This run uses the ASAP7 PDK with modified .lib files. The gates' delay, capacitance and power values were changed, so the results differ from those of the original ASAP7. The other PDK files (.lef, .gds, wire RC) are unchanged.

--- src/rtl/mul_wb_drain_pkg.sv ---
// Shared constants and occupancy decode for the multiply write-back drain.
// Queue entries are packed as {overflow, zero, dst[4:0], result}.
package mul_wb_drain_pkg;

  localparam int MULQ_REG_SIZE = 32;
  localparam int MULQ_DEPTH    = 4;

  typedef enum logic [1:0] {
    OCC_EMPTY   = 2'd0,
    OCC_PARTIAL = 2'd1,
    OCC_FULL    = 2'd2
  } occ_state_t;

  // Classify queue occupancy from the raw entry count.
  function automatic occ_state_t occ_decode(input int cnt, input int depth);
    occ_state_t occ;
    if (cnt == 0) begin
      occ = OCC_EMPTY;
    end else if (cnt >= depth) begin
      occ = OCC_FULL;
    end else begin
      occ = OCC_PARTIAL;
    end
    return occ;
  endfunction

endpackage

--- src/rtl/mul_drain_fifo.sv ---
// Circular holding queue for multiply results waiting for the write port.
// Exposes each slot's dst and a "live" flag (valid and not an overflow entry)
// so the top can build the pending-destination mask.
module mul_drain_fifo #(
  parameter int REG_SIZE = 32,
  parameter int DEPTH    = 4,
  parameter int CNT_W    = $clog2(DEPTH) + 1,
  parameter int ENT_W    = REG_SIZE + 7
) (
  input  logic                  clk,
  input  logic                  reset,
  input  logic                  clr,
  input  logic                  push,
  input  logic                  pop,
  input  logic [ENT_W-1:0]      wr_entry,
  output logic [ENT_W-1:0]      head_entry,
  output logic [CNT_W-1:0]      count,
  output logic [DEPTH-1:0][4:0] ent_dst,
  output logic [DEPTH-1:0]      ent_live
);

  localparam int PTR_W = $clog2(DEPTH);

  logic [ENT_W-1:0] mem_r [DEPTH];
  logic [PTR_W-1:0] head_r;
  logic [PTR_W-1:0] tail_r;
  logic [CNT_W-1:0] count_r;
  logic [PTR_W-1:0] offset_s;

  // Write the incoming entry at the tail slot.
  always_ff @(posedge clk or posedge reset) begin
    if (reset) begin
      for (int i = 0; i < DEPTH; i++) begin
        mem_r[i] <= '0;
      end
    end else if (push && !clr) begin
      mem_r[tail_r] <= wr_entry;
    end
  end

  // Advance pointers and track occupancy; clear wins over push and pop.
  always_ff @(posedge clk or posedge reset) begin
    if (reset) begin
      head_r  <= '0;
      tail_r  <= '0;
      count_r <= '0;
    end else if (clr) begin
      head_r  <= '0;
      tail_r  <= '0;
      count_r <= '0;
    end else begin
      if (push) begin
        tail_r <= tail_r + PTR_W'(1);
      end
      if (pop) begin
        head_r <= head_r + PTR_W'(1);
      end
      case ({push, pop})
        2'b10:   count_r <= count_r + CNT_W'(1);
        2'b01:   count_r <= count_r - CNT_W'(1);
        default: count_r <= count_r;
      endcase
    end
  end

  assign head_entry = mem_r[head_r];
  assign count      = count_r;

  // Slot i is occupied when its distance from head is below the count.
  always_comb begin
    offset_s = '0;
    ent_dst  = '0;
    ent_live = '0;
    for (int i = 0; i < DEPTH; i++) begin
      offset_s    = PTR_W'(i) - head_r;
      ent_dst[i]  = mem_r[i][ENT_W-3 -: 5];
      ent_live[i] = ({1'b0, offset_s} < count_r) & ~mem_r[i][ENT_W-1];
    end
  end

endmodule

--- src/rtl/mul_wb_drain.sv ---
// Drain end of the multiply pipe: filters finished products, bypasses or
// queues them behind the ALU on the shared register-file write port, raises
// overflow exceptions in order, and publishes pending destinations.
module mul_wb_drain
  import mul_wb_drain_pkg::*;
#(
  parameter int REG_SIZE = MULQ_REG_SIZE,
  parameter int DEPTH    = MULQ_DEPTH,
  parameter int CNT_W    = $clog2(DEPTH) + 1
) (
  input  logic                clk,
  input  logic                reset,
  input  logic                flush,
  input  logic                in_valid,
  input  logic [REG_SIZE-1:0] in_result,
  input  logic                in_zero,
  input  logic                in_overflow,
  input  logic [4:0]          in_dst,
  output logic                in_ready,
  input  logic                alu_wb_valid,
  output logic                wb_valid,
  output logic [REG_SIZE-1:0] wb_data,
  output logic [4:0]          wb_dst,
  output logic                wb_zero,
  output logic                ovf_exc,
  output logic [4:0]          ovf_dst,
  output logic [31:0]         pending_mask,
  output logic [CNT_W-1:0]    count
);

  localparam int ENT_W = REG_SIZE + 7;

  occ_state_t          occ_s;
  logic                push_s;
  logic                keep_s;
  logic                pop_s;
  logic                bypass_s;
  logic                enq_s;
  logic                issue_s;
  logic [ENT_W-1:0]    in_entry_s;
  logic [ENT_W-1:0]    head_entry_s;
  logic [ENT_W-1:0]    issue_entry_s;
  logic [CNT_W-1:0]    count_s;
  logic [DEPTH-1:0][4:0] ent_dst_s;
  logic [DEPTH-1:0]    ent_live_s;
  logic [31:0]         mask_s;

  logic                wb_valid_r;
  logic [REG_SIZE-1:0] wb_data_r;
  logic [4:0]          wb_dst_r;
  logic                wb_zero_r;
  logic                ovf_exc_r;
  logic [4:0]          ovf_dst_r;

  assign in_entry_s = {in_overflow, in_zero, in_dst, in_result};
  assign occ_s      = occ_decode(int'(count_s), DEPTH);
  assign in_ready   = (occ_s != OCC_FULL) & ~flush & ~reset;

  // Accept filter and the pop / bypass / enqueue decision for this edge.
  always_comb begin
    push_s        = in_valid & in_ready;
    keep_s        = push_s & (in_overflow | (in_dst != 5'd0));
    pop_s         = ~alu_wb_valid & (occ_s != OCC_EMPTY) & ~flush;
    bypass_s      = ~alu_wb_valid & (occ_s == OCC_EMPTY) & keep_s & ~flush;
    enq_s         = keep_s & ~bypass_s & ~flush;
    issue_s       = pop_s | bypass_s;
    issue_entry_s = pop_s ? head_entry_s : in_entry_s;
  end

  mul_drain_fifo #(
    .REG_SIZE (REG_SIZE),
    .DEPTH    (DEPTH),
    .CNT_W    (CNT_W),
    .ENT_W    (ENT_W)
  ) u_fifo (
    .clk        (clk),
    .reset      (reset),
    .clr        (flush),
    .push       (enq_s),
    .pop        (pop_s),
    .wr_entry   (in_entry_s),
    .head_entry (head_entry_s),
    .count      (count_s),
    .ent_dst    (ent_dst_s),
    .ent_live   (ent_live_s)
  );

  // Issue register: overflow entries raise the exception instead of writing.
  always_ff @(posedge clk or posedge reset) begin
    if (reset) begin
      wb_valid_r <= 1'b0;
      wb_data_r  <= '0;
      wb_dst_r   <= 5'd0;
      wb_zero_r  <= 1'b0;
      ovf_exc_r  <= 1'b0;
      ovf_dst_r  <= 5'd0;
    end else if (flush) begin
      wb_valid_r <= 1'b0;
      ovf_exc_r  <= 1'b0;
    end else if (issue_s) begin
      wb_valid_r <= ~issue_entry_s[ENT_W-1];
      ovf_exc_r  <= issue_entry_s[ENT_W-1];
      wb_zero_r  <= issue_entry_s[ENT_W-2];
      wb_dst_r   <= issue_entry_s[ENT_W-3 -: 5];
      ovf_dst_r  <= issue_entry_s[ENT_W-3 -: 5];
      wb_data_r  <= issue_entry_s[REG_SIZE-1:0];
    end else begin
      wb_valid_r <= 1'b0;
      ovf_exc_r  <= 1'b0;
    end
  end

  // Decode held non-overflow destinations into the hazard mask; r0 never pends.
  always_comb begin
    mask_s = 32'd0;
    for (int i = 0; i < DEPTH; i++) begin
      mask_s[ent_dst_s[i]] = mask_s[ent_dst_s[i]] | ent_live_s[i];
    end
    mask_s[0] = 1'b0;
  end

  assign wb_valid     = wb_valid_r;
  assign wb_data      = wb_data_r;
  assign wb_dst       = wb_dst_r;
  assign wb_zero      = wb_zero_r;
  assign ovf_exc      = ovf_exc_r;
  assign ovf_dst      = ovf_dst_r;
  assign pending_mask = mask_s;
  assign count        = count_s;

endmodule

--- config.mk ---
export PLATFORM = asap7
export DESIGN_NAME = mul_wb_drain
export DESIGN_NICKNAME = d
export VERILOG_FILES = /design/src/rtl/mul_wb_drain_pkg.sv /design/src/rtl/mul_drain_fifo.sv /design/src/rtl/mul_wb_drain.sv
export SDC_FILE = /design/constraint.sdc
export NUM_CORES = 1
export LEC_CHECK = 0
export BC_NLDM_LIB_FILES = /design/modified/asap7sc7p5t_AO_RVT_FF_nldm_211120.lib /design/modified/asap7sc7p5t_INVBUF_RVT_FF_nldm_220122.lib /design/modified/asap7sc7p5t_OA_RVT_FF_nldm_211120.lib /design/modified/asap7sc7p5t_SIMPLE_RVT_FF_nldm_211120.lib /design/modified/asap7sc7p5t_SEQ_RVT_FF_nldm_220123.lib
export BUFFER_PORTS_ARGS = -buffer_cell BUFx2_ASAP7_75t_R
export CORE_MARGIN = 1
export CORE_UTILIZATION = 57
export CORNER = BC
export DETAILED_ROUTE_END_ITERATION = 8
export HOLD_SLACK_MARGIN = 3.0
export PLACE_DENSITY = 0.76
export SLEW_MARGIN = 5
export SYNTH_ARGS = -nofsm -noshare
export SYNTH_HDL_FRONTEND = slang
export SYNTH_SLANG_ARGS = --single-unit
--- constraint.sdc ---
# times in ps, capacitances in fF
create_clock -name clk -period 940 [get_ports clk]
set_input_delay 94 -clock clk [delete_from_list [all_inputs] [get_ports clk]]
set_output_delay 94 -clock clk [all_outputs]
set_load 1 [all_outputs]
--- asap7_excerpts/config.mk ---
# From asap7/config.mk (excerpt)
# A value set with ?= is a default, which the design's own settings replace.
export DONT_USE_CELLS          = *x1p*_ASAP7* *xp*_ASAP7*
export DONT_USE_CELLS          += SDF* ICG*
export PLACE_DENSITY ?= 0.60
export MIN_ROUTING_LAYER       ?= M2
export MIN_CLK_ROUTING_LAYER   ?= M4
export MAX_ROUTING_LAYER       ?= M7
--- asap7_excerpts/tech.lef ---
# From asap7/lef/asap7_tech_1x_201209.lef (excerpt)
LAYER M1
  TYPE ROUTING ;
  DIRECTION VERTICAL ;
  PITCH 0.036 ;
  WIDTH 0.018 ;
END M1
LAYER M2
  TYPE ROUTING ;
  DIRECTION HORIZONTAL ;
  WIDTH 0.018 ;
  PITCH 0.045 0.036 ;
END M2
LAYER M3
  TYPE ROUTING ;
  DIRECTION VERTICAL ;
  PITCH 0.036 ;
  WIDTH 0.018 ;
END M3
LAYER M4
  TYPE ROUTING ;
  DIRECTION HORIZONTAL ;
  PITCH 0.048 ;
  WIDTH 0.024 ;
END M4
LAYER M5
  TYPE ROUTING ;
  DIRECTION VERTICAL ;
  PITCH 0.048 ;
  WIDTH 0.024 ;
END M5
LAYER M6
  TYPE ROUTING ;
  DIRECTION HORIZONTAL ;
  PITCH 0.064 ;
  WIDTH 0.032 ;
END M6
LAYER M7
  TYPE ROUTING ;
  DIRECTION VERTICAL ;
  PITCH 0.064 ;
  WIDTH 0.032 ;
  TYPE ROUTING ;
  DIRECTION VERTICAL ;
END M7
# From asap7/lef/asap7sc7p5t_28_R_1x_220121a.lef (excerpt)
SITE asap7sc7p5t
  CLASS CORE ;
  SIZE 0.054 BY 0.270 ;
END asap7sc7p5t
--- asap7_excerpts/setRC.tcl ---
# From asap7/setRC.tcl (excerpt)
# kohm/um and fF/um, for estimates until the routed wires are extracted.
set_layer_rc -layer M2 -resistance 4.62311E-02 -capacitance 1.84542E-01
set_layer_rc -layer M3 -resistance 3.63251E-02 -capacitance 1.53955E-01
set_layer_rc -layer M4 -resistance 2.03083E-02 -capacitance 1.89434E-01
set_layer_rc -layer M5 -resistance 1.93005E-02 -capacitance 1.71593E-01
set_layer_rc -layer M6 -resistance 1.18619E-02 -capacitance 1.76146E-01
set_layer_rc -layer M7 -resistance 1.25311E-02 -capacitance 1.47030E-01
set_wire_rc -signal -resistance 3.23151E-02 -capacitance 1.73323E-01
set_wire_rc -clock -resistance 5.13971E-02 -capacitance 1.44549E-01
--- asap7_excerpts/modified/cells.lib ---
/* modified .lib: these are not the original PDK's values */
/* An excerpt, not the whole library; the values are the modified ones that the flow read. Cells:
   for some kinds of gate, the type with the most total area after synthesis of run 1. Some cells of
   the worst setup path after synthesis of run 1 are included. Some of that path's arcs have their
   delay table, with only the index points near the path's slews and loads. Of an arc's conditions,
   only those that set its delay on the path are kept. The other tables are samples, cut to their
   first index points. Units and nominal conditions, the same in each file, are given once. Other
   cells, attributes and tables are omitted. */
/* /design/modified/asap7sc7p5t_AO_RVT_FF_nldm_211120.lib (modified) */
library (asap7sc7p5t_AO_RVT_FF_nldm_211120) {
  delay_model : table_lookup;
  capacitive_load_unit (1,ff);
  leakage_power_unit : "1pW";
  time_unit : "1ps";
  voltage_unit : "1V";
  nom_voltage : 0.77;
  lu_table_template (delay_template_7x7_x1) {
    variable_1 : input_net_transition;
    variable_2 : total_output_net_capacitance;
  }
  cell (AO21x1_ASAP7_75t_R) {
    area : 0.08748;
    leakage_power () {
      value : 46.7486;
    }
    pin (Y) {
      direction : output;
      function : "(A1 * A2) + (B)";
      timing () {
        related_pin : "A1";
        timing_sense : positive_unate;
        timing_type : combinational;
        cell_rise (delay_template_7x7_x1) {
          index_1 ("5, 10");
          index_2 ("0.72, 1.44");
          values ( \
            "10.5827, 12.535", \
            "11.3363, 13.2917" \
          );
        }
      }
    }
    pin (A1) {
      direction : input;
      capacitance : 0.651008;
      rise_capacitance : 0.651008;
      fall_capacitance : 0.642177;
    }
    pin (A2) {
      direction : input;
      capacitance : 0.665882;
      rise_capacitance : 0.665882;
      fall_capacitance : 0.665701;
    }
    pin (B) {
      direction : input;
      capacitance : 0.666186;
      rise_capacitance : 0.658159;
      fall_capacitance : 0.666186;
    }
  }
}
/* /design/modified/asap7sc7p5t_INVBUF_RVT_FF_nldm_220122.lib (modified) */
library (asap7sc7p5t_INVBUF_RVT_FF_nldm_211120) {
  lu_table_template (delay_template_7x7_x1) {
    variable_1 : input_net_transition;
    variable_2 : total_output_net_capacitance;
  }
  cell (BUFx2_ASAP7_75t_R) {
    area : 0.0729;
    leakage_power () {
      value : 45.2289;
    }
    pin (Y) {
      direction : output;
      function : "A";
      timing () {
        related_pin : "A";
        timing_sense : positive_unate;
        timing_type : combinational;
        cell_fall (delay_template_7x7_x1) {
          index_1 ("5, 10, 20, 40");
          index_2 ("1.44, 2.88, 5.76, 11.52");
          values ( \
            "18.0834, 21.0674, 26.2184, 35.5901", \
            "20.2946, 23.2809, 28.3923, 37.7611", \
            "24.5141, 27.5122, 32.6272, 41.9391", \
            "30.9327, 34.1055, 39.3949, 48.8291" \
          );
        }
      }
    }
    pin (A) {
      direction : input;
      capacitance : 0.55396;
      rise_capacitance : 0.55396;
      fall_capacitance : 0.553638;
    }
  }
  cell (INVx1_ASAP7_75t_R) {
    area : 0.04374;
    leakage_power () {
      value : 21.2005;
    }
    pin (Y) {
      direction : output;
      function : "!A";
      timing () {
        related_pin : "A";
        timing_sense : negative_unate;
        timing_type : combinational;
        cell_rise (delay_template_7x7_x1) {
          index_1 ("5, 10");
          index_2 ("23.04, 46.08");
          values ( \
            "60.6193, 117.854", \
            "62.1121, 119.431" \
          );
        }
      }
    }
    pin (A) {
      direction : input;
      capacitance : 0.540136;
      rise_capacitance : 0.540106;
      fall_capacitance : 0.540136;
    }
  }
}
/* /design/modified/asap7sc7p5t_OA_RVT_FF_nldm_211120.lib (modified) */
library (asap7sc7p5t_OA_RVT_FF_nldm_211120) {
  lu_table_template (delay_template_7x7_x1) {
    variable_1 : input_net_transition;
    variable_2 : total_output_net_capacitance;
  }
  power_lut_template (power_template_7x7_x1) {
    variable_1 : input_transition_time;
    variable_2 : total_output_net_capacitance;
  }
  cell (OA21x2_ASAP7_75t_R) {
    area : 0.10206;
    leakage_power () {
      value : 97.0823;
    }
    pin (Y) {
      direction : output;
      function : "(A1 * B) + (A2 * B)";
      timing () {
        related_pin : "A2";
        timing_sense : positive_unate;
        timing_type : combinational;
        cell_fall (delay_template_7x7_x1) {
          index_1 ("20, 40");
          index_2 ("1.44, 2.88, 5.76");
          values ( \
            "22.7779, 25.395, 29.7932", \
            "27.7968, 30.5228, 35.0275" \
          );
        }
      }
      internal_power () {
        related_pin : "B";
        when : "(!A1 * A2)";
        rise_power (power_template_7x7_x1) {
          index_1 ("5, 10, 20");
          index_2 ("1.44, 2.88");
          values ( \
            "0.194568, 0.203572", \
            "0.189281, 0.197688", \
            "0.185019, 0.191035" \
          );
        }
      }
    }
    pin (A1) {
      direction : input;
      capacitance : 0.618357;
      rise_capacitance : 0.61012;
      fall_capacitance : 0.618357;
    }
    pin (A2) {
      direction : input;
      capacitance : 0.64849;
      rise_capacitance : 0.64849;
      fall_capacitance : 0.648421;
    }
    pin (B) {
      direction : input;
      capacitance : 0.636321;
      rise_capacitance : 0.636321;
      fall_capacitance : 0.629252;
    }
  }
  cell (OAI21x1_ASAP7_75t_R) {
    area : 0.11664;
    pin (Y) {
      direction : output;
      function : "(!A1 * !A2) + (!B)";
      timing () {
        related_pin : "B";
        timing_sense : negative_unate;
        timing_type : combinational;
        when : "(!A1 * A2)";
        cell_fall (delay_template_7x7_x1) {
          index_1 ("10, 20, 40");
          index_2 ("1.44, 2.88, 5.76, 11.52");
          values ( \
            "10.023, 13.1585, 19.4354, 31.7524", \
            "12.5606, 16.2997, 22.6703, 34.9376", \
            "15.8427, 20.7121, 28.6965, 41.5462" \
          );
        }
      }
    }
    pin (A1) {
      direction : input;
      capacitance : 1.23921;
      rise_capacitance : 1.23921;
      fall_capacitance : 1.22492;
    }
    pin (A2) {
      direction : input;
      capacitance : 1.07892;
      rise_capacitance : 1.07761;
      fall_capacitance : 1.07892;
    }
    pin (B) {
      direction : input;
      capacitance : 1.37889;
      rise_capacitance : 1.37827;
      fall_capacitance : 1.37889;
    }
  }
}
/* /design/modified/asap7sc7p5t_SIMPLE_RVT_FF_nldm_211120.lib (modified) */
library (asap7sc7p5t_SIMPLE_RVT_FF_nldm_250407) {
  lu_table_template (delay_template_7x7) {
    variable_1 : input_net_transition;
    variable_2 : total_output_net_capacitance;
  }
  power_lut_template (power_template_7x7) {
    variable_1 : input_transition_time;
    variable_2 : total_output_net_capacitance;
  }
  cell (AND2x2_ASAP7_75t_R) {
    area : 0.08748;
    cell_leakage_power : 65.8004;
    leakage_power () {
      value : 65.8004;
    }
    pin (Y) {
      direction : output;
      function : "(A * B)";
    }
    pin (A) {
      direction : input;
      capacitance : 0.593803;
      rise_capacitance : 0.593803;
      fall_capacitance : 0.581948;
    }
    pin (B) {
      direction : input;
      capacitance : 0.605862;
      rise_capacitance : 0.604946;
      fall_capacitance : 0.605862;
    }
  }
  cell (AND3x1_ASAP7_75t_R) {
    area : 0.08748;
    pin (Y) {
      direction : output;
      function : "(A * B * C)";
      timing () {
        related_pin : "C";
        timing_sense : positive_unate;
        timing_type : combinational;
        cell_rise (delay_template_7x7) {
          index_1 ("20, 40, 80, 160, 320");
          index_2 ("1.44, 2.88, 5.76");
          values ( \
            "21.1794, 25.5566, 33.4029", \
            "22.9434, 27.395, 35.3625", \
            "25.6333, 30.1206, 38.142", \
            "29.3655, 34.0624, 42.2532", \
            "34.0404, 39.1443, 47.7217" \
          );
        }
      }
    }
    pin (A) {
      direction : input;
      capacitance : 0.685988;
      rise_capacitance : 0.685043;
      fall_capacitance : 0.685988;
    }
    pin (B) {
      direction : input;
      capacitance : 0.643069;
      rise_capacitance : 0.643069;
      fall_capacitance : 0.63134;
    }
    pin (C) {
      direction : input;
      capacitance : 0.677688;
      rise_capacitance : 0.677688;
      fall_capacitance : 0.665152;
    }
  }
  cell (MAJx2_ASAP7_75t_R) {
    area : 0.13122;
    cell_leakage_power : 74.1345;
    leakage_power () {
      value : 74.1345;
    }
    pin (Y) {
      direction : output;
      function : "(A * B) + (A * C) + (B * C)";
      timing () {
        related_pin : "A";
        timing_sense : positive_unate;
        timing_type : combinational;
        cell_rise (delay_template_7x7) {
          index_1 ("5, 10");
          index_2 ("1.44, 2.88");
          values ( \
            "16.9133, 19.53", \
            "18.3832, 20.9959" \
          );
        }
      }
    }
    pin (A) {
      direction : input;
      capacitance : 0.607282;
      rise_capacitance : 0.607282;
      fall_capacitance : 0.607;
    }
    pin (B) {
      direction : input;
      capacitance : 1.15064;
      rise_capacitance : 1.14048;
      fall_capacitance : 1.15064;
    }
    pin (C) {
      direction : input;
      capacitance : 0.990895;
      rise_capacitance : 0.988549;
      fall_capacitance : 0.990895;
    }
  }
  cell (NAND2x1_ASAP7_75t_R) {
    area : 0.08748;
    cell_leakage_power : 54.7671;
    leakage_power () {
      value : 54.7671;
    }
    pin (Y) {
      direction : output;
      function : "(!A) + (!B)";
      timing () {
        related_pin : "A";
        timing_sense : negative_unate;
        timing_type : combinational;
        cell_rise (delay_template_7x7) {
          index_1 ("5, 10");
          index_2 ("0.72, 1.44");
          values ( \
            "8.99573, 11.3184", \
            "10.897, 13.2335" \
          );
        }
      }
      internal_power () {
        related_pin : "B";
        rise_power (power_template_7x7) {
          index_1 ("5, 10");
          index_2 ("0.72, 1.44");
          values ( \
            "0.352229, 0.3851", \
            "0.321254, 0.349773" \
          );
        }
      }
    }
    pin (A) {
      direction : input;
      capacitance : 1.08977;
      rise_capacitance : 1.08977;
      fall_capacitance : 1.05576;
    }
    pin (B) {
      direction : input;
      capacitance : 1.09136;
      rise_capacitance : 1.08973;
      fall_capacitance : 1.09136;
    }
  }
  cell (NOR2x1_ASAP7_75t_R) {
    area : 0.08748;
    cell_leakage_power : 32.5698;
    leakage_power () {
      value : 32.5698;
    }
    pin (Y) {
      direction : output;
      function : "(!A * !B)";
      timing () {
        related_pin : "A";
        timing_sense : negative_unate;
        timing_type : combinational;
        cell_rise (delay_template_7x7) {
          index_1 ("5, 10");
          index_2 ("0.72, 1.44");
          values ( \
            "4.94239, 6.31843", \
            "5.83015, 7.25011" \
          );
        }
      }
    }
    pin (A) {
      direction : input;
      capacitance : 0.860658;
      rise_capacitance : 0.831673;
      fall_capacitance : 0.860658;
    }
    pin (B) {
      direction : input;
      capacitance : 0.87231;
      rise_capacitance : 0.87231;
      fall_capacitance : 0.870762;
    }
  }
  cell (OR3x1_ASAP7_75t_R) {
    area : 0.08748;
    cell_leakage_power : 56.0612;
    leakage_power () {
      value : 56.0612;
    }
    pin (Y) {
      direction : output;
      function : "(A) + (B) + (C)";
      timing () {
        related_pin : "C";
        timing_sense : positive_unate;
        timing_type : combinational;
        cell_fall (delay_template_7x7) {
          index_1 ("20, 40");
          index_2 ("0.72, 1.44");
          values ( \
            "23.452, 26.134", \
            "26.1306, 28.9011" \
          );
        }
      }
    }
    pin (A) {
      direction : input;
      capacitance : 0.627547;
      rise_capacitance : 0.627547;
      fall_capacitance : 0.626368;
    }
    pin (B) {
      direction : input;
      capacitance : 0.58866;
      rise_capacitance : 0.577402;
      fall_capacitance : 0.58866;
    }
    pin (C) {
      direction : input;
      capacitance : 0.620417;
      rise_capacitance : 0.607836;
      fall_capacitance : 0.620417;
    }
  }
  cell (TIEHIx1_ASAP7_75t_R) {
    area : 0.04374;
    cell_leakage_power : 0.657283;
    leakage_power () {
      value : 0.657283;
    }
    pin (H) {
      direction : output;
      function : "1";
    }
  }
  cell (XNOR2x2_ASAP7_75t_R) {
    area : 0.16038;
    cell_leakage_power : 115.774;
    leakage_power () {
      value : 115.774;
    }
    pin (Y) {
      direction : output;
      function : "(A * B) + (!A * !B)";
      timing () {
        related_pin : "A";
        timing_sense : non_unate;
        timing_type : combinational;
        cell_rise (delay_template_7x7) {
          index_1 ("5, 10, 20");
          index_2 ("1.44, 2.88");
          values ( \
            "22.1868, 24.6129", \
            "23.423, 25.8549", \
            "25.5868, 28.0156" \
          );
        }
      }
    }
    pin (A) {
      direction : input;
      capacitance : 1.02813;
      rise_capacitance : 1.02204;
      fall_capacitance : 1.02813;
    }
    pin (B) {
      direction : input;
      capacitance : 0.963623;
      rise_capacitance : 0.963623;
      fall_capacitance : 0.872306;
    }
  }
}
/* /design/modified/asap7sc7p5t_SEQ_RVT_FF_nldm_220123.lib (modified) */
library (asap7sc7p5t_SEQ_RVT_FF_nldm_220123) {
  lu_table_template (delay_template_7x7) {
    variable_1 : input_net_transition;
    variable_2 : total_output_net_capacitance;
  }
  power_lut_template (passive_power_template_7x1) {
    variable_1 : input_transition_time;
  }
  cell (DFFASRHQNx1_ASAP7_75t_R) {
    area : 0.37908;
    leakage_power () {
      value : 97.2422;
    }
    pin (QN) {
      direction : output;
      function : "IQN";
      timing () {
        related_pin : "CLK";
        timing_sense : non_unate;
        timing_type : rising_edge;
        cell_rise (delay_template_7x7) {
          index_1 ("5, 10");
          index_2 ("0.72, 1.44, 2.88");
          values ( \
            "34.3578, 37.6425, 43.064", \
            "35.7669, 39.0609, 44.4851" \
          );
        }
      }
    }
    pin (CLK) {
      direction : input;
      capacitance : 0.598751;
      rise_capacitance : 0.598751;
      fall_capacitance : 0.59852;
      internal_power () {
        when : "(!D * !RESETN * !SETN * !QN)";
        rise_power (passive_power_template_7x1) {
          index_1 ("5, 10");
          values ( \
            "0.31443, 0.30988" \
          );
        }
      }
    }
    pin (D) {
      direction : input;
      capacitance : 0.741881;
      rise_capacitance : 0.741881;
      fall_capacitance : 0.738408;
    }
    pin (RESETN) {
      direction : input;
      capacitance : 0.955462;
      rise_capacitance : 0.955462;
      fall_capacitance : 0.952361;
    }
    pin (SETN) {
      direction : input;
      capacitance : 1.38571;
      rise_capacitance : 1.38291;
      fall_capacitance : 1.38571;
    }
    ff (IQN,IQNN) {
      clear : "!SETN";
      clocked_on : "CLK";
      next_state : "!D";
      preset : "!RESETN";
    }
  }
}
The following results are with the modified .lib, not the original.
# After elaboration in Yosys (flattened, before gate mapping)
# Memories as Yosys holds them, arrays and structs flattened.
# Index checks and enable logic that the tools add are counted.
# W data, S select, Z words.
dict set report classes {
  mux 37
  n_lt_le_gt_ge 16
  n_eq_ne 3
  add_sub_neg 8
  reduce_logical 15
  bitwise_logic 33
}
# cell count
set op_table {}
lappend op_table {{$bwmux W156} 1}
lappend op_table {{$mux W39} 4}
lappend op_table {{$bwmux W32} 3}
lappend op_table {{$bmux W39 S2} 1}
lappend op_table {{$demux W39 S2} 1}
lappend op_table {{$and A32 B32 Y32} 1}
lappend op_table {{$lt A5 B6 Y1 const B} 4}
lappend op_table {{$demux W1 S5} 4}
lappend op_table {{$ge A5 B1 Y1 const B} 4}
lappend op_table {{$and A1 B1 Y1} 15}
lappend op_table {{$bmux W1 S5} 3}
lappend op_table {{$lt A2 B3 Y1} 4}
lappend op_table {{$mux W1} 12}
lappend op_table {{$mux W2} 6}
lappend op_table {{$ge A3 B3 Y1 const B} 3}
lappend op_table {{$not A1 Y1} 9}
lappend op_table {{$logic_and A1 B1 Y1} 6}
lappend op_table {{$not A2 Y3} 2}
lappend op_table {{$or A1 B1 Y1} 6}
lappend op_table {{$pmux W3 S2} 1}
lappend op_table {{$reduce_bool A2 Y1} 3}
lappend op_table {{$reduce_bool A5 Y1} 1}
lappend op_table {{$add A2 B1 Y2 const B} 2}
lappend op_table {{$sub A1 B2 Y2 const A} 2}
lappend op_table {{13 further kinds} 14}
dict set report totals {
  output_inout_bits 81
  rom_bits 32
  input_bits 44
  mem_count 1
  register_bits 203
  word_cells 125
}
# name depth width rd rd_clocked_by_memory_dff wr line
set mem_list {}
lappend mem_list {{(name not given)} 32 1 1 0 0 mul_wb_drain.sv:117} ;# mask_s[ent_dst_s[i]] = mask_s[ent_dst_s[i]] | ent_live_s[i];

# Longest topological paths before layout
# Gate-level depths: netlist of run 1.
dict set report depth {
  ltp_word 17
  ltp_mapped 21
  mapped_depth_nobuf 15
}

# Cells and area by module
# Synthesis of run 1 repeated with hierarchy kept, for this count alone.
dict set report hier_totals {
  hier_cells 1810
  area_unflattened_um2 225.130
}
# mod seq_area_each_um2 area_each_um2 instances cells_each
set by_module_without_submodules {}
lappend by_module_without_submodules {mul_drain_fifo 61.790 126.248 1 861}
lappend by_module_without_submodules {mul_wb_drain 15.163 98.882 1 949}

# Worst setup path after synthesis of run 1
# No wires, ideal clock.
dict set report synth_path {
  path_kind {input-to-reg}
  start {input reset}
  end {register u_fifo.mem_r[0] (netlist name)}
  n_path_buf 3
  path_slack_ps 90.6
  stages 9
  required_ps 934.9
  setup_time_ps 5.1
  arrival_time_ps 844.3
  path_cell_list {INVx1 AND3x1 AND3x1 OAI21x1 OR3x1 BUFx2 BUFx2 BUFx2 OA21x2}
}
dict set report synth_via {
  elab_chain_cells 10
}
# item line
set synth_rtl {}
lappend synth_rtl {{from (decl)} mul_wb_drain.sv:12} ;# input logic reset,
lappend synth_rtl {{$not A1 Y1 (*)} mul_wb_drain.sv:57} ;# assign in_ready = (occ_s != OCC_FULL) & ~flush & ~reset;
lappend synth_rtl {{$and A1 B1 Y1 (*)} mul_wb_drain.sv:57}
lappend synth_rtl {{net in_ready} mul_wb_drain.sv:19} ;# output logic in_ready,
lappend synth_rtl {{$and A1 B1 Y1 (*)} mul_wb_drain.sv:61} ;# push_s = in_valid & in_ready;
lappend synth_rtl {{$and A1 B1 Y1 (*)} mul_wb_drain.sv:62} ;# keep_s = push_s & (in_overflow | (in_dst != 5'd0));
lappend synth_rtl {{$and A1 B1 Y1 (2 in a row)} mul_wb_drain.sv:64} ;# bypass_s = ~alu_wb_valid & (occ_s == OCC_EMPTY) & keep_s & ~flush;
lappend synth_rtl {{$not A1 Y1} mul_wb_drain.sv:65} ;# enq_s = keep_s & ~bypass_s & ~flush;
lappend synth_rtl {{$and A1 B1 Y1 (*) (2 in a row)} mul_wb_drain.sv:65}
lappend synth_rtl {{$logic_and A1 B1 Y1 (*)} mul_drain_fifo.sv:36} ;# end else if (push && !clr) begin
lappend synth_rtl {{to (signal, indexed assignment)} mul_drain_fifo.sv:37} ;# mem_r[tail_r] <= wr_entry;
lappend synth_rtl {{to (decl)} mul_drain_fifo.sv:24} ;# logic [ENT_W-1:0] mem_r [DEPTH];
# The timed path passes the listed nets; every way through them passes the cells marked *.
# A chain may end at the register's enable or synchronous reset.

# Worst setup path in the final report of run 1
dict set report layout_path {
  start {register u_fifo.head_r[0]}
  end {output pending_mask[8]}
}
dict set report layout_via {
  elab_chain_cells 17
  word_cells_on_any_way 26
  cone_classes {4 x add/sub; 4 x order compare; 9 x mux; 9 x bitwise}
}
# item line
set layout_rtl {}
lappend layout_rtl {{from (decl)} mul_drain_fifo.sv:25} ;# logic [PTR_W-1:0] head_r;
lappend layout_rtl {{from (signal assigned)} mul_drain_fifo.sv:56} ;# head_r <= head_r + PTR_W'(1);
lappend layout_rtl {{$sub A1 B2 Y2} mul_drain_fifo.sv:75} ;# offset_s = PTR_W'(i) - head_r;
lappend layout_rtl {{$lt A2 B3 Y1} mul_drain_fifo.sv:77} ;# ent_live[i] = ({1'b0, offset_s} < count_r) & ~mem_r[i][ENT_W-1];
lappend layout_rtl {{$and A1 B1 Y1} mul_drain_fifo.sv:77}
lappend layout_rtl {{$or A1 B1 Y1} mul_wb_drain.sv:117}
lappend layout_rtl {{$and A32 B32 Y32 (no line)} -}
lappend layout_rtl {{$bmux W1 S5} mul_wb_drain.sv:117}
lappend layout_rtl {{$mux W1 (not written as such)} mul_wb_drain.sv:117}
lappend layout_rtl {{$or A1 B1 Y1} mul_wb_drain.sv:117}
lappend layout_rtl {{$bwmux W32} mul_wb_drain.sv:117}
lappend layout_rtl {{$bmux W1 S5} mul_wb_drain.sv:117}
lappend layout_rtl {{$mux W1 (not written as such)} mul_wb_drain.sv:117}
lappend layout_rtl {{$or A1 B1 Y1} mul_wb_drain.sv:117}
lappend layout_rtl {{$bwmux W32} mul_wb_drain.sv:117}
lappend layout_rtl {{$bmux W1 S5} mul_wb_drain.sv:117}
lappend layout_rtl {{$mux W1 (not written as such)} mul_wb_drain.sv:117}
lappend layout_rtl {{$or A1 B1 Y1} mul_wb_drain.sv:117}
lappend layout_rtl {{$bwmux W32 (*)} mul_wb_drain.sv:117}
lappend layout_rtl {{to (decl)} mul_wb_drain.sv:27} ;# output logic [31:0] pending_mask,
# Every way passes the cells marked *; elsewhere a longest branch is shown, timed or not. The select of a mux whose other input is x is not followed.

# Cells and area after synthesis of run 1, for the excerpt's cell types
# lib_cell count area_um2
set synth_cells_by_type {}
lappend synth_cells_by_type {DFFASRHQNx1 203 76.953}
lappend synth_cells_by_type {NAND2x1 320 27.994}
lappend synth_cells_by_type {OA21x2 221 22.555}
lappend synth_cells_by_type {BUFx2 134 9.769}
lappend synth_cells_by_type {AO21x1 97 8.486}
lappend synth_cells_by_type {OR3x1 92 8.048}
lappend synth_cells_by_type {INVx1 167 7.305}
lappend synth_cells_by_type {AND2x2 48 4.199}
lappend synth_cells_by_type {AND3x1 42 3.674}
lappend synth_cells_by_type {NOR2x1 35 3.062}
lappend synth_cells_by_type {OAI21x1 20 2.333}
lappend synth_cells_by_type {XNOR2x2 5 0.802}
lappend synth_cells_by_type {MAJx2 2 0.262}
lappend synth_cells_by_type {TIEHIx1 1 0.044}
lappend synth_cells_by_type {{types not in the excerpt (31)} 321 39.016}
lappend synth_cells_by_type {total 1708 214.501}

# Worst setup path after synthesis of run 1, arc by arc
# No wires, ideal clock.
dict set report synth_launch {
  path_kind {input-to-reg}
  input_arrival_ps 94.0
}
# lib_cell pins edges input_transition_ps load_fF cell_delay_ps
set synth_path_arcs {}
lappend synth_path_arcs {INVx1 {A -> Y} {fall -> rise} 0.0 194.64 484.8}
lappend synth_path_arcs {AND3x1 {C -> Y} {rise -> rise} 1093.3 1.68 57.8}
lappend synth_path_arcs {AND3x1 {C -> Y} {rise -> rise} 29.8 5.50 33.6}
lappend synth_path_arcs {OAI21x1 {B -> Y} {rise -> fall} 35.7 4.22 23.3}
lappend synth_path_arcs {OR3x1 {C -> Y} {fall -> fall} 30.8 0.55 24.3}
lappend synth_path_arcs {BUFx2 {A -> Y} {fall -> fall} 8.4 3.88 24.4}
lappend synth_path_arcs {BUFx2 {A -> Y} {fall -> fall} 17.3 10.38 39.0}
lappend synth_path_arcs {BUFx2 {A -> Y} {fall -> fall} 38.4 6.47 40.0}
lappend synth_path_arcs {OA21x2 {A2 -> Y} {fall -> fall} 26.7 0.74 23.2}
dict set report synth_path_end {
  arrival_time_ps 844.3
  required_ps 934.9
  path_slack_ps 90.6
}

The following results are with the modified .lib, not the original.
==> Implementation_results.wiki, run 1 <==
{| class="wikitable"
! Metric !! Value
|-
| Largest area contributor in the synthesized netlist || DFFASRHQNx1
|-
| CTS hold repair buffers || 0
|-
| Clock tree from TritonCTS || done
|-
| Number of remaining DRC errors || 0
|-
| Routed wire per std cell || 2.45 um
|-
| Switching Share || 32.5%
|-
| Top library cells by usage in the layout, fill and taps aside || 320 x NAND2x1, 221 x OA21x2, 203 x DFFASRHQNx1, 203 x TIEHIx1, 166 x INVx1
|-
| Setup repair after global routing missed its margin || false
|-
| Type of destination of the critical path || primary output
|-
| Post-Syn Area || 215 um^2
|-
| TritonCTS Sinks || 203
|-
| Initial DRC count || 481
|-
| Relative contribution of the clock network to total power || 34.2%
|-
| Placed cell area || 226 um^2
|-
| Total Die Area || 458 um^2
|-
| Count of different cell masters after synthesis || 45
|-
| Combinational fraction of design power || 27.2%
|-
| Pin count of the biggest net entering global routing || 137
|-
| Fraction of layout instances using a drive strength above 1 || 34.2%
|-
| CP Launch Type || flip-flop
|-
| Cell at the slowest stage of the critical path || DFFASRHQNx1
|-
| Number of port buffers || 123
|-
| Worst IR Drop VDD || 1410 uV
|-
| Outcome || finished, final reports clean
|-
| Post-route cell area || 233 um^2
|-
| Sequential-to-total area share from yosys stat || 35.9%
|-
| NumNets Final || 1969
|-
| Count of nets left with antenna violations after detail routing || 0
|-
| Total CTS buffers || 26
|-
| Achievable clock frequency || 1150 MHz
|-
| Worst Path Required || 846 ps
|-
| Final clock skew || 7.82 ps
|-
| Die Height || 21.4 um
|-
| Synth-to-layout area growth || 8.55%
|-
| Initial DRT Pass Iterations || 4
|-
| Final setup violation count || 0
|-
| Number of buffers inserted to repair setup after CTS || 0
|-
| Clock Tree Buf Depth || 3
|-
| Vias || 16922
|-
| Max-cap check violation count || 0
|-
| Placeable core region || 371 um^2
|-
| Commonest non-fill, non-tap cell in the layout || NAND2x1
|-
| Critical path fanouts, max || 33
|-
| Top-level I/O count || 125
|-
| Width of the die || 21.4 um
|-
| Total number of yosys warnings || 1
|-
| Number of pins exceeding their max-slew limit in the final report || 0
|-
| Cells after Synth || 1708
|-
| Max incr delay on CP || 107 ps
|-
| Wire length of the first global-routing pass || 7870 um
|-
| Gr usage total || 13.2%
|-
| Post-CTS clock slew at the launch and capture registers of the worst setup and hold paths || 19 ps
|-
| Max-slew headroom || 3.73%
|-
| Post_cts resized || 0
|-
| Initial cell density of the core || 57.9%
|-
| Pwr dens || 3890 nW/um^2
|-
| Hold crit path type || in2reg
|-
| Post-route M2 wirelength || 1740 um
|-
| M4 wire length || 695 um
|-
| Flip-flop and latch count after synthesis || 203
|-
| Standard-cell rows || 71
|-
| Power spent charging and discharging nets || 294 uW
|-
| Final hold violations || 0
|-
| Half-perimeter wire length of the detailed placement result || 3520 um
|-
| Worst path bufs/invs || 1
|-
| FFs w/ async S/R, synth || 100%
|-
| Cell-internal power || 612 uW
|-
| Number of vias per cell || 8.11
|-
| GR Overflow Total || 0
|-
| Cell at the root of the clock tree || BUFx4
|-
| Fill cell count || 2014
|-
| Final weighted congestion of routability-driven global placement || 0.633
|-
| CP delay by family, top || compound AO/OA/AOI/OAI gates
|-
| Diode insertion count for antenna repair || 0
|-
| WL M3 || 2550 um
|-
| Final min period || 871 ps
|-
| Critical-path cell list || AND2x2, AO221x1, AND5x1, OAI22x1, OR4x1, OA31x2, OA211x2, OAI21x1, AND5x2, AO21x2, OA21x2, OA222x2, AND5x1, AO21x2, OA21x2, BUFx2
|-
| Pleak || 99.6 nW
|-
| Worst Max-Slew Pin Slew || 308 ps
|-
| CP Class || reg2out
|-
| Share of the synthesized area in the top cell type || 35.9%
|-
| CTS H-tree depth || 1
|-
| Share of the cycle needed by the critical path after routing || 92.7%
|-
| Number of global-route vias before repair || 14823
|-
| CP arrival || 777 ps
|-
| Synth Area per Inst || 0.126 um^2
|-
| Sequential power share || 38.7%
|-
| Total routed wirelength || 5110 um
|-
| Latest clock arrival within the worst-skew pair || 103 ps
|-
| Top area cells in the synthesized netlist || DFFASRHQNx1 36%, NAND2x1 13%, OA21x2 11%
|-
| Dominant synthesized flop cell || DFFASRHQNx1
|-
| Post-Route Setup TNS || 0 ps
|}
[state kept, by name, indices dropped and copies added (netlist names), 2 cells and up]
signal          count
u_fifo.tail_r       2
u_fifo.count        3
u_fifo.head_r       2
u_fifo.ent_dst     20
wb_data            32
ovf_dst             5
u_fifo.mem_r      136
[logic make-up after synthesis]
family / after synthesis / synth area share, %
AO/OA/AOI/OAI: 560 / 28.6
buffers and inverters: 316 / 8.87
other: 2 / 0.0408
XOR/XNOR: 5 / 0.374
AND/OR/NAND/NOR: 620 / 26.1
flip-flops: 203 / 35.9
adder cells (fa/ha/maj): 2 / 0.122
[stage by stage]
step / worst slack, ps / total power, mW / util (%) / std cells / hold slack, ps
floorplan: 90.6 / 0.569 / - / 1910 / 43.8
detailed placement: 185 / 0.600 / 61.1 / 2039 / 42.8
finish: 68.8 / 0.906 / 62.8 / 2086 / 16.5
global route: 47.1 / 0.931 / 62.8 / 2086 / 11.2
CTS: 76.5 / 0.906 / 62.8 / 2086 / 13.8
global placement: 194 / 0.597 / 61.0 / 2038 / 42.8
[power groups by stage]
| stage | clock [mW] | combinational, mW | sequential, mW |
|---|---|---|---|
| detailed placement | 0 | 0.243 | 0.357 |
| floorplan | 0 | 0.220 | 0.349 |
| CTS | 0.311 | 0.245 | 0.350 |
| global placement | 0 | 0.241 | 0.356 |
| finish | 0.310 | 0.246 | 0.350 |
| global route | 0.322 | 0.257 | 0.352 |
[synth_stat cells, types with 3 or more instances]
master	instances
BUFx6f	7
INVx1	167
AND3x1	42
OR4x1	14
AO32x1	14
BUFx2	134
NAND2x1	320
AO31x2	4
AND2x2	48
DFFASRHQNx1	203
NAND3x1	6
OA211x2	149
AOI211x1	3
OAI22x1	4
XNOR2x2	5
OAI21x1	20
OR3x1	92
OA222x2	3
OA22x2	3
OA21x2	221
AOI21x1	17
AO221x1	8
AOI22x1	5
AND5x1	17
AO211x2	3
BUFx3	3
AO21x1	97
NOR2x1	35
BUFx4f	3
AND4x1	9
OR2x2	31
[cell type report]
type	instances	area [um^2]	area share (%)
inverters	168	7.39	3.17
tie cells	204	8.92	3.83
multi-input cells	1187	118	50.9
clock buffers	45	6.39	2.74
repair buffers	135	10.4	4.45
flip-flops and latches	203	77.0	33.0
well taps	142	4.14	1.78
clock inverters	2	0.190	0.0814
[final timing paths]
kind	cells after the start	slack, ps	end	start
setup / recovery	16	69	pending_mask[8]	u_fifo.head_r[0]
hold / removal	2	16	u_fifo.mem_r[31]	in_result[31]
setup reg to reg	5	529	wb_data[3]	u_fifo.head_r[0]
hold reg to reg	2	43	wb_data[26]	wb_data[26]
max in group asynchronous	4	664	u_fifo.mem_r[122]	reset
min in group asynchronous	3	37	u_fifo.mem_r[135]	reset
[worst register-to-register path: cells and delay by family (launching register included)]
| kind | cells | stage delay (ps) |
|---|---|---|
| buffers and inverters | 1 | 88 |
| and+or+nand+nor | 1 | 23 |
| DFF | 1 | 102 |
| AOI/OAI and AO/OA | 3 | 192 |
[metal layers]
metal,up-vias,track usage [%],part of all wire (%)
M1,6099,-,-
M2,9252,31.4,34
M3,1407,27.3,50
M4,160,3.17,14
M5,4,2.33,2.5
M6,0,0,0.039
M7,-,0,0
Note: power is estimated with default switching activity, not from simulation.
==> inputs of run 2 (changes only) <==
--- a/config.mk
+++ b/config.mk
@@ -7,12 +7,14 @@
 export LEC_CHECK = 0
 export BC_NLDM_LIB_FILES = /design/modified/asap7sc7p5t_AO_RVT_FF_nldm_211120.lib /design/modified/asap7sc7p5t_INVBUF_RVT_FF_nldm_220122.lib /design/modified/asap7sc7p5t_OA_RVT_FF_nldm_211120.lib /design/modified/asap7sc7p5t_SIMPLE_RVT_FF_nldm_211120.lib /design/modified/asap7sc7p5t_SEQ_RVT_FF_nldm_220123.lib
 export BUFFER_PORTS_ARGS = -buffer_cell BUFx2_ASAP7_75t_R
+export CELL_PAD_IN_SITES_DETAIL_PLACEMENT = 0
+export CELL_PAD_IN_SITES_GLOBAL_PLACEMENT = 2
 export CORE_MARGIN = 1
-export CORE_UTILIZATION = 57
+export CORE_UTILIZATION = 40
 export CORNER = BC
 export DETAILED_ROUTE_END_ITERATION = 8
 export HOLD_SLACK_MARGIN = 3.0
-export PLACE_DENSITY = 0.76
+export PLACE_DENSITY = 0.8
 export SLEW_MARGIN = 5
 export SYNTH_ARGS = -nofsm -noshare
 export SYNTH_HDL_FRONTEND = slang
The following results are with the modified .lib, not the original.
==> run 2 against run 1 <==
The run now ends with slew limit unresolved. Non-clock buffer count unchanged. Sequential power about the same. Flip-flop and latch count unchanged. Clock power down 8.4%. Die area up 38%. First-iteration DRC count down 4.8%. Clock skew down 1.1 ps. Global-route usage down 2.8 points. Register-to-register slack worse by 17 ps. Hold slack better by 16 ps. Via count down 1.1%. Critical path type unchanged. Critical endpoint is now pending_mask[16]. Largest power group unchanged.
==> Implementation_results.wiki, run 2 (synthesis results as in run 1) <==
{| class="wikitable"
! Metric !! Value
|-
| NumNets Final || 1956
|-
| Type of destination of the critical path || primary output
|-
| Post-Route Setup TNS || 0 ps
|-
| Max-cap check violation count || 0
|-
| Worst Path Required || 846 ps
|-
| Share of the cycle needed by the critical path after routing || 86.7%
|-
| Pin count of the biggest net entering global routing || 101
|-
| Cell at the root of the clock tree || BUFx8
|-
| Placeable core region || 530 um^2
|-
| Critical-path cell list || AND2x2, AO221x1, AND5x1, OAI22x1, OR4x1, OA31x2, OA211x2, OAI21x1, AND5x2, AO21x2, OA21x2, OA222x2, AND5x1, AO21x2, OA21x2, BUFx2
|-
| GR Overflow Total || 0
|-
| Commonest non-fill, non-tap cell in the layout || NAND2x1
|-
| CTS H-tree depth || 1
|-
| Synth-to-layout area growth || 8.25%
|-
| Total CTS buffers || 13
|-
| Max incr delay on CP || 70 ps
|-
| Pwr dens || 3790 nW/um^2
|-
| Area of the multi-input gates || 118 um^2
|-
| Wire length of the first global-routing pass || 8390 um
|-
| Top library cells by usage in the layout, fill and taps aside || 320 x NAND2x1, 221 x OA21x2, 203 x DFFASRHQNx1, 203 x TIEHIx1, 166 x INVx1
|-
| Hold crit path type || in2async
|-
| Number of vias per cell || 8.02
|-
| Standard-cell rows || 85
|-
| Latest clock arrival within the worst-skew pair || 85 ps
|-
| Area taken by flip-flops and latches || 77.0 um^2
|-
| Diode insertion count for antenna repair || 0
|-
| Clock tree from TritonCTS || done
|-
| Vias || 16728
|-
| Register name with the most flops || u_fifo.mem_r
|-
| Outcome || complete, but fails checks
|-
| Final setup violation count || 0
|-
| Fraction of layout instances using a drive strength above 1 || 33.3%
|-
| Fill cell count || 2842
|-
| TritonCTS Sinks || 203
|-
| Number of buffers inserted to repair setup after CTS || 0
|-
| Worst path bufs/invs || 1
|-
| Post_cts resized || 0
|-
| Critical path fanouts, max || 33
|-
| Clock Tree Buf Depth || 3
|-
| Width of the die || 25.2 um
|-
| Worst IR Drop VDD || 1540 uV
|-
| Number of flip-flops in the largest register || 136
|-
| CP delay by family, top || compound AO/OA/AOI/OAI gates
|-
| Final weighted congestion of routability-driven global placement || 0.585
|-
| CP Class || reg2out
|-
| CTS hold repair buffers || 0
|-
| Total Die Area || 633 um^2
|-
| Final hold violations || 0
|-
| CP Launch Type || flip-flop
|-
| Gr usage total || 10.3%
|-
| Worst hold margin || 32.3 ps
|-
| Cell at the slowest stage of the critical path || DFFASRHQNx1
|-
| Number of global-route vias before repair || 14645
|-
| Number of remaining DRC errors || 0
|-
| Final min period || 815 ps
|-
| Worst Max-Slew Pin Slew || 325 ps
|-
| CP arrival || 721 ps
|-
| Die Height || 25.2 um
|-
| Routed wire per std cell || 2.70 um
|-
| Count of nets left with antenna violations after detail routing || 0
|-
| Setup repair after global routing missed its margin || false
|-
| Achievable clock frequency || 1230 MHz
|-
| Core utilization of the finished layout || 43.8%
|-
| Number of port buffers || 123
|-
| Initial cell density of the core || 40.4%
|-
| Failing checks || slew limit
|-
| Final clock skew || 6.67 ps
|-
| Initial DRT Pass Iterations || 4
|-
| Top-level I/O count || 125
|-
| Half-perimeter wire length of the detailed placement result || 3860 um
|-
| Max-slew headroom || -1.56%
|-
| Total routed wirelength || 5640 um
|-
| Pleak || 99.4 nW
|-
| Initial DRC count || 458
|-
| Post-CTS clock slew at the launch and capture registers of the worst setup and hold paths || 19 ps
|-
| Number of pins exceeding their max-slew limit in the final report || 15
|}
[run 2: where the power goes]
group / total, mW / internal [mW] / switching, mW
combinational: 0.247 / 0.117 / 0.131
sequential: 0.350 / 0.313 / 0.0363
clock: 0.284 / 0.155 / 0.129
total: 0.881 / 0.585 / 0.295
[run 2: path summary, 6_finish.rpt]
check / start / end / slack, ps / cells past startpoint
worst min register to register: wb_data[8] / wb_data[8] / 43 / 2
worst max-delay path: u_fifo.head_r[0] / pending_mask[16] / 125 / 16
max in group asynchronous: reset / u_fifo.ent_dst[7] / 734 / 3
worst min-delay path: reset / wb_data[11] / 32 / 2
min in group clk: in_result[12] / u_fifo.mem_r[51] / 33 / 2
worst max register to register: u_fifo.head_r[0] / wb_data[24] / 512 / 6
[run 2: cell type report]
cell class              instances  area share [%]
clock buffers                  18            2.11
well taps                     170            2.13
clock inverters                 2          0.0816
tie cells                     204            3.84
inverters                     168            3.18
multi-input cells            1187            51.0
repair buffers                135            4.48
flip-flops and latches        203            33.1
[run 2: worst reg2reg max path: cells and delay by family, from the launching register on]
family	cells	stage delay (ps)
AO/OA/AOI/OAI	3	159
buffers and inverters	2	176
flip-flops	1	69
AND/OR/NAND/NOR	1	22
[run 2: metal layers]
layer | track usage [%] | vias to the layer above | share of wire, % | wire [um]
M1 | - | 6059 | - | -
M2 | 23.4 | 9547 | 38 | 2120
M3 | 22.6 | 985 | 52 | 2920
M4 | 1.67 | 137 | 7.6 | 427
M5 | 2.22 | 0 | 3.0 | 167
M6 | 0 | 0 | 0 | 0
M7 | 0 | - | 0 | 0
[run 2: metrics by stage]
step                      std cells  instance area [um^2]  setup WS, ps  total power [mW]
after floorplan                1910                   223          90.6             0.569
after global placement         2065                   227           234             0.602
after detailed placement       2067                   227           224             0.603
after CTS                      2087                   232           132             0.884
after global routing           2087                   232           103             0.907
final                          2087                   232           125             0.881
==> inputs of run 3 (changes only) <==
--- a/config.mk
+++ b/config.mk
@@ -12,6 +12,7 @@
 export CORE_MARGIN = 1
 export CORE_UTILIZATION = 40
 export CORNER = BC
+export CTS_CLUSTER_SIZE = 8
 export DETAILED_ROUTE_END_ITERATION = 8
 export HOLD_SLACK_MARGIN = 3.0
 export PLACE_DENSITY = 0.8
==> constraint.sdc (replaced) <==
# times in ps, capacitances in fF
create_clock -name clk -period 900 [get_ports clk]
set_input_delay 90 -clock clk [delete_from_list [all_inputs] [get_ports clk]]
set_output_delay 90 -clock clk [all_outputs]
set_load 1 [all_outputs]
The following results are with the modified .lib, not the original.
==> run 3 against run 2 <==
The flow now finishes without violations. Hold slack worse by 17 ps. Power is 23% higher. Die area stayed put. Worst setup slack worse by 51 ps. Largest power group is now the clock network. Highest routed layer is now M6.
==> Implementation_results.wiki, run 3 (synthesis results as in run 1) <==
{| class="wikitable"
! Metric !! Value
|-
| Post-route M2 wirelength || 2170 um
|-
| Count of nets left with antenna violations after detail routing || 0
|-
| Total routed wirelength || 5700 um
|-
| Clock Tree Buf Depth || 3
|-
| Latest clock arrival within the worst-skew pair || 99 ps
|-
| Startpoint of the worst-slack reg-to-reg timing path || u_fifo.count[2]
|-
| Clock tree from TritonCTS || done
|-
| Type of destination of the critical path || primary output
|-
| Max incr delay on CP || 77 ps
|-
| CP Class || reg2out
|-
| Total Die Area || 633 um^2
|-
| Vias || 16872
|-
| Share of the cycle needed by the critical path after routing || 91.8%
|-
| Critical path fanouts, max || 33
|-
| Gr usage total || 10.5%
|-
| Cell at the root of the clock tree || BUFx8
|-
| CTS hold repair buffers || 0
|-
| Core utilization of the finished layout || 44.5%
|-
| Half-perimeter wire length of the detailed placement result || 3870 um
|-
| TritonCTS Sinks || 203
|-
| Wire length of the first global-routing pass || 8510 um
|-
| Fraction of layout instances using a drive strength above 1 || 33.7%
|-
| Final hold violations || 0
|-
| Pwr dens || 4590 nW/um^2
|-
| Total CTS buffers || 29
|-
| Post-CTS clock slew at the launch and capture registers of the worst setup and hold paths || 12 ps
|-
| Number of buffers inserted to repair setup after CTS || 0
|-
| Post_cts resized || 0
|-
| Max-cap check violation count || 0
|-
| CTS H-tree depth || 1
|-
| Achievable clock frequency || 1210 MHz
|-
| Placeable core region || 530 um^2
|-
| Worst hold margin || 15.7 ps
|-
| WL M3 || 2930 um
|-
| Worst Max-Slew Pin Slew || 282 ps
|-
| CP Launch Type || flip-flop
|-
| Post-Route Setup TNS || 0 ps
|-
| GR Overflow Total || 0
|-
| Worst-case reg-to-reg path depth || 7
|-
| Pleak || 102 nW
|-
| Endpoint of the worst setup timing path || pending_mask[5]
|-
| Outcome || finished, final reports clean
|-
| Commonest non-fill, non-tap cell in the layout || NAND2x1
|-
| Number of remaining DRC errors || 0
|-
| Setup repair after global routing missed its margin || false
|-
| Hold crit path type || in2async
|-
| Final setup violation count || 0
|-
| Width of the die || 25.2 um
|-
| Number of pins exceeding their max-slew limit in the final report || 0
|-
| Top library cells by usage in the layout, fill and taps aside || 320 x NAND2x1, 221 x OA21x2, 203 x DFFASRHQNx1, 203 x TIEHIx1, 166 x INVx1
|-
| Standard-cell rows || 85
|-
| Synth-to-layout area growth || 10.1%
|-
| Routed wire per std cell || 2.71 um
|-
| Final min period || 827 ps
|-
| Number of port buffers || 123
|-
| Final weighted congestion of routability-driven global placement || 0.584
|-
| Register name with the most flops || u_fifo.mem_r
|-
| Initial cell density of the core || 40.4%
|-
| Setup slack of the worst register-to-register path || 504 ps
|-
| Number of flip-flops in the largest register || 136
|-
| Max-slew headroom || 11.8%
|-
| Worst IR Drop VDD || 1750 uV
|-
| Cell at the slowest stage of the critical path || DFFASRHQNx1
|-
| Critical-path cell list || AOI21x1, AO221x1, AND5x1, OAI22x1, OR4x1, OA31x2, OA211x2, OAI21x1, AND5x2, AO21x2, OA21x2, OA222x2, AND5x1, AO21x2, OA21x2, BUFx2
|-
| Final clock skew || 9.52 ps
|-
| Worst Path Required || 810 ps
|-
| Number of vias per cell || 8.04
|-
| Start point of the critical path || u_fifo.head_r[1]
|-
| Diode insertion count for antenna repair || 0
|-
| CP arrival || 737 ps
|-
| Initial DRT Pass Iterations || 4
|-
| Initial DRC count || 388
|-
| Top-level I/O count || 125
|-
| Die Height || 25.2 um
|-
| Pin count of the biggest net entering global routing || 112
|-
| M4 wire length || 440 um
|-
| Critical register-to-register path endpoint || u_fifo.mem_r[91]
|-
| Number of global-route vias before repair || 14737
|-
| NumNets Final || 1973
|}
==> run 3: cell types whose count changed in the layout (fill, tap and decap cells not counted), sizes merged <==
cell,before,now
BUF,153,165
INV,170,169
==> run 3: layout make-up <==
| class | count | area [um^2] |
|---|---|---|
| well taps | 170 | 4.96 |
| multi-input cells | 1187 | 118 |
| fillers | 2794 | 294 |
| flip-flops and latches | 203 | 77.0 |
| clock inverters | 1 | 0.117 |
| repair buffers | 136 | 10.4 |
| clock buffers | 29 | 8.86 |
| tie cells | 204 | 8.92 |
| inverters | 168 | 7.39 |
==> run 3: worst min-delay path by stage <==
stage,start,end,cells after the start
2_1_floorplan,wb_data[0],wb_data[0],2
3_3_place_gp,wb_data[30],wb_data[30],2
3_5_place_dp,wb_data[23],wb_data[23],2
4_1_cts,in_result[11],u_fifo.mem_r[11],2
5_1_grt,reset,u_fifo.mem_r[11],2
6_report,reset,u_fifo.mem_r[11],2
==> run 3: power by group <==
group / internal, mW / switching (mW) / total [mW]
Combinational: 0.122 / 0.136 / 0.258
Sequential: 0.329 / 0.0375 / 0.367
Clock: 0.301 / 0.157 / 0.458
==> run 3: per-stage QoR <==
stage / cell area [um^2] / cells / setup slack (ps) / total power, mW
floorplan: 223 / 1910 / 54.6 / 0.594
global placement: 227 / 2066 / 184 / 0.628
detailed placement: 227 / 2068 / 178 / 0.629
CTS: 236 / 2098 / 74.7 / 1.09
global route: 236 / 2098 / 48.9 / 1.12
finish: 236 / 2098 / 73.5 / 1.08
==> run 3: worst max-delay path, delay by kind of cell, from the launching register on <==
family                 cells  cell delay (ps)
flip-flops                 1               77
AO/OA/AOI/OAI             11              362
AND/OR/NAND/NOR            4              160
buffers and inverters      1               18
==> run 3: layer usage <==
layer | share of wire (%) | global-route usage, %
M2 | 38 | 24.3
M3 | 51 | 22.6
M4 | 7.7 | 1.82
M5 | 2.6 | 1.99
M6 | 0.11 | 0
M7 | 0 | 0
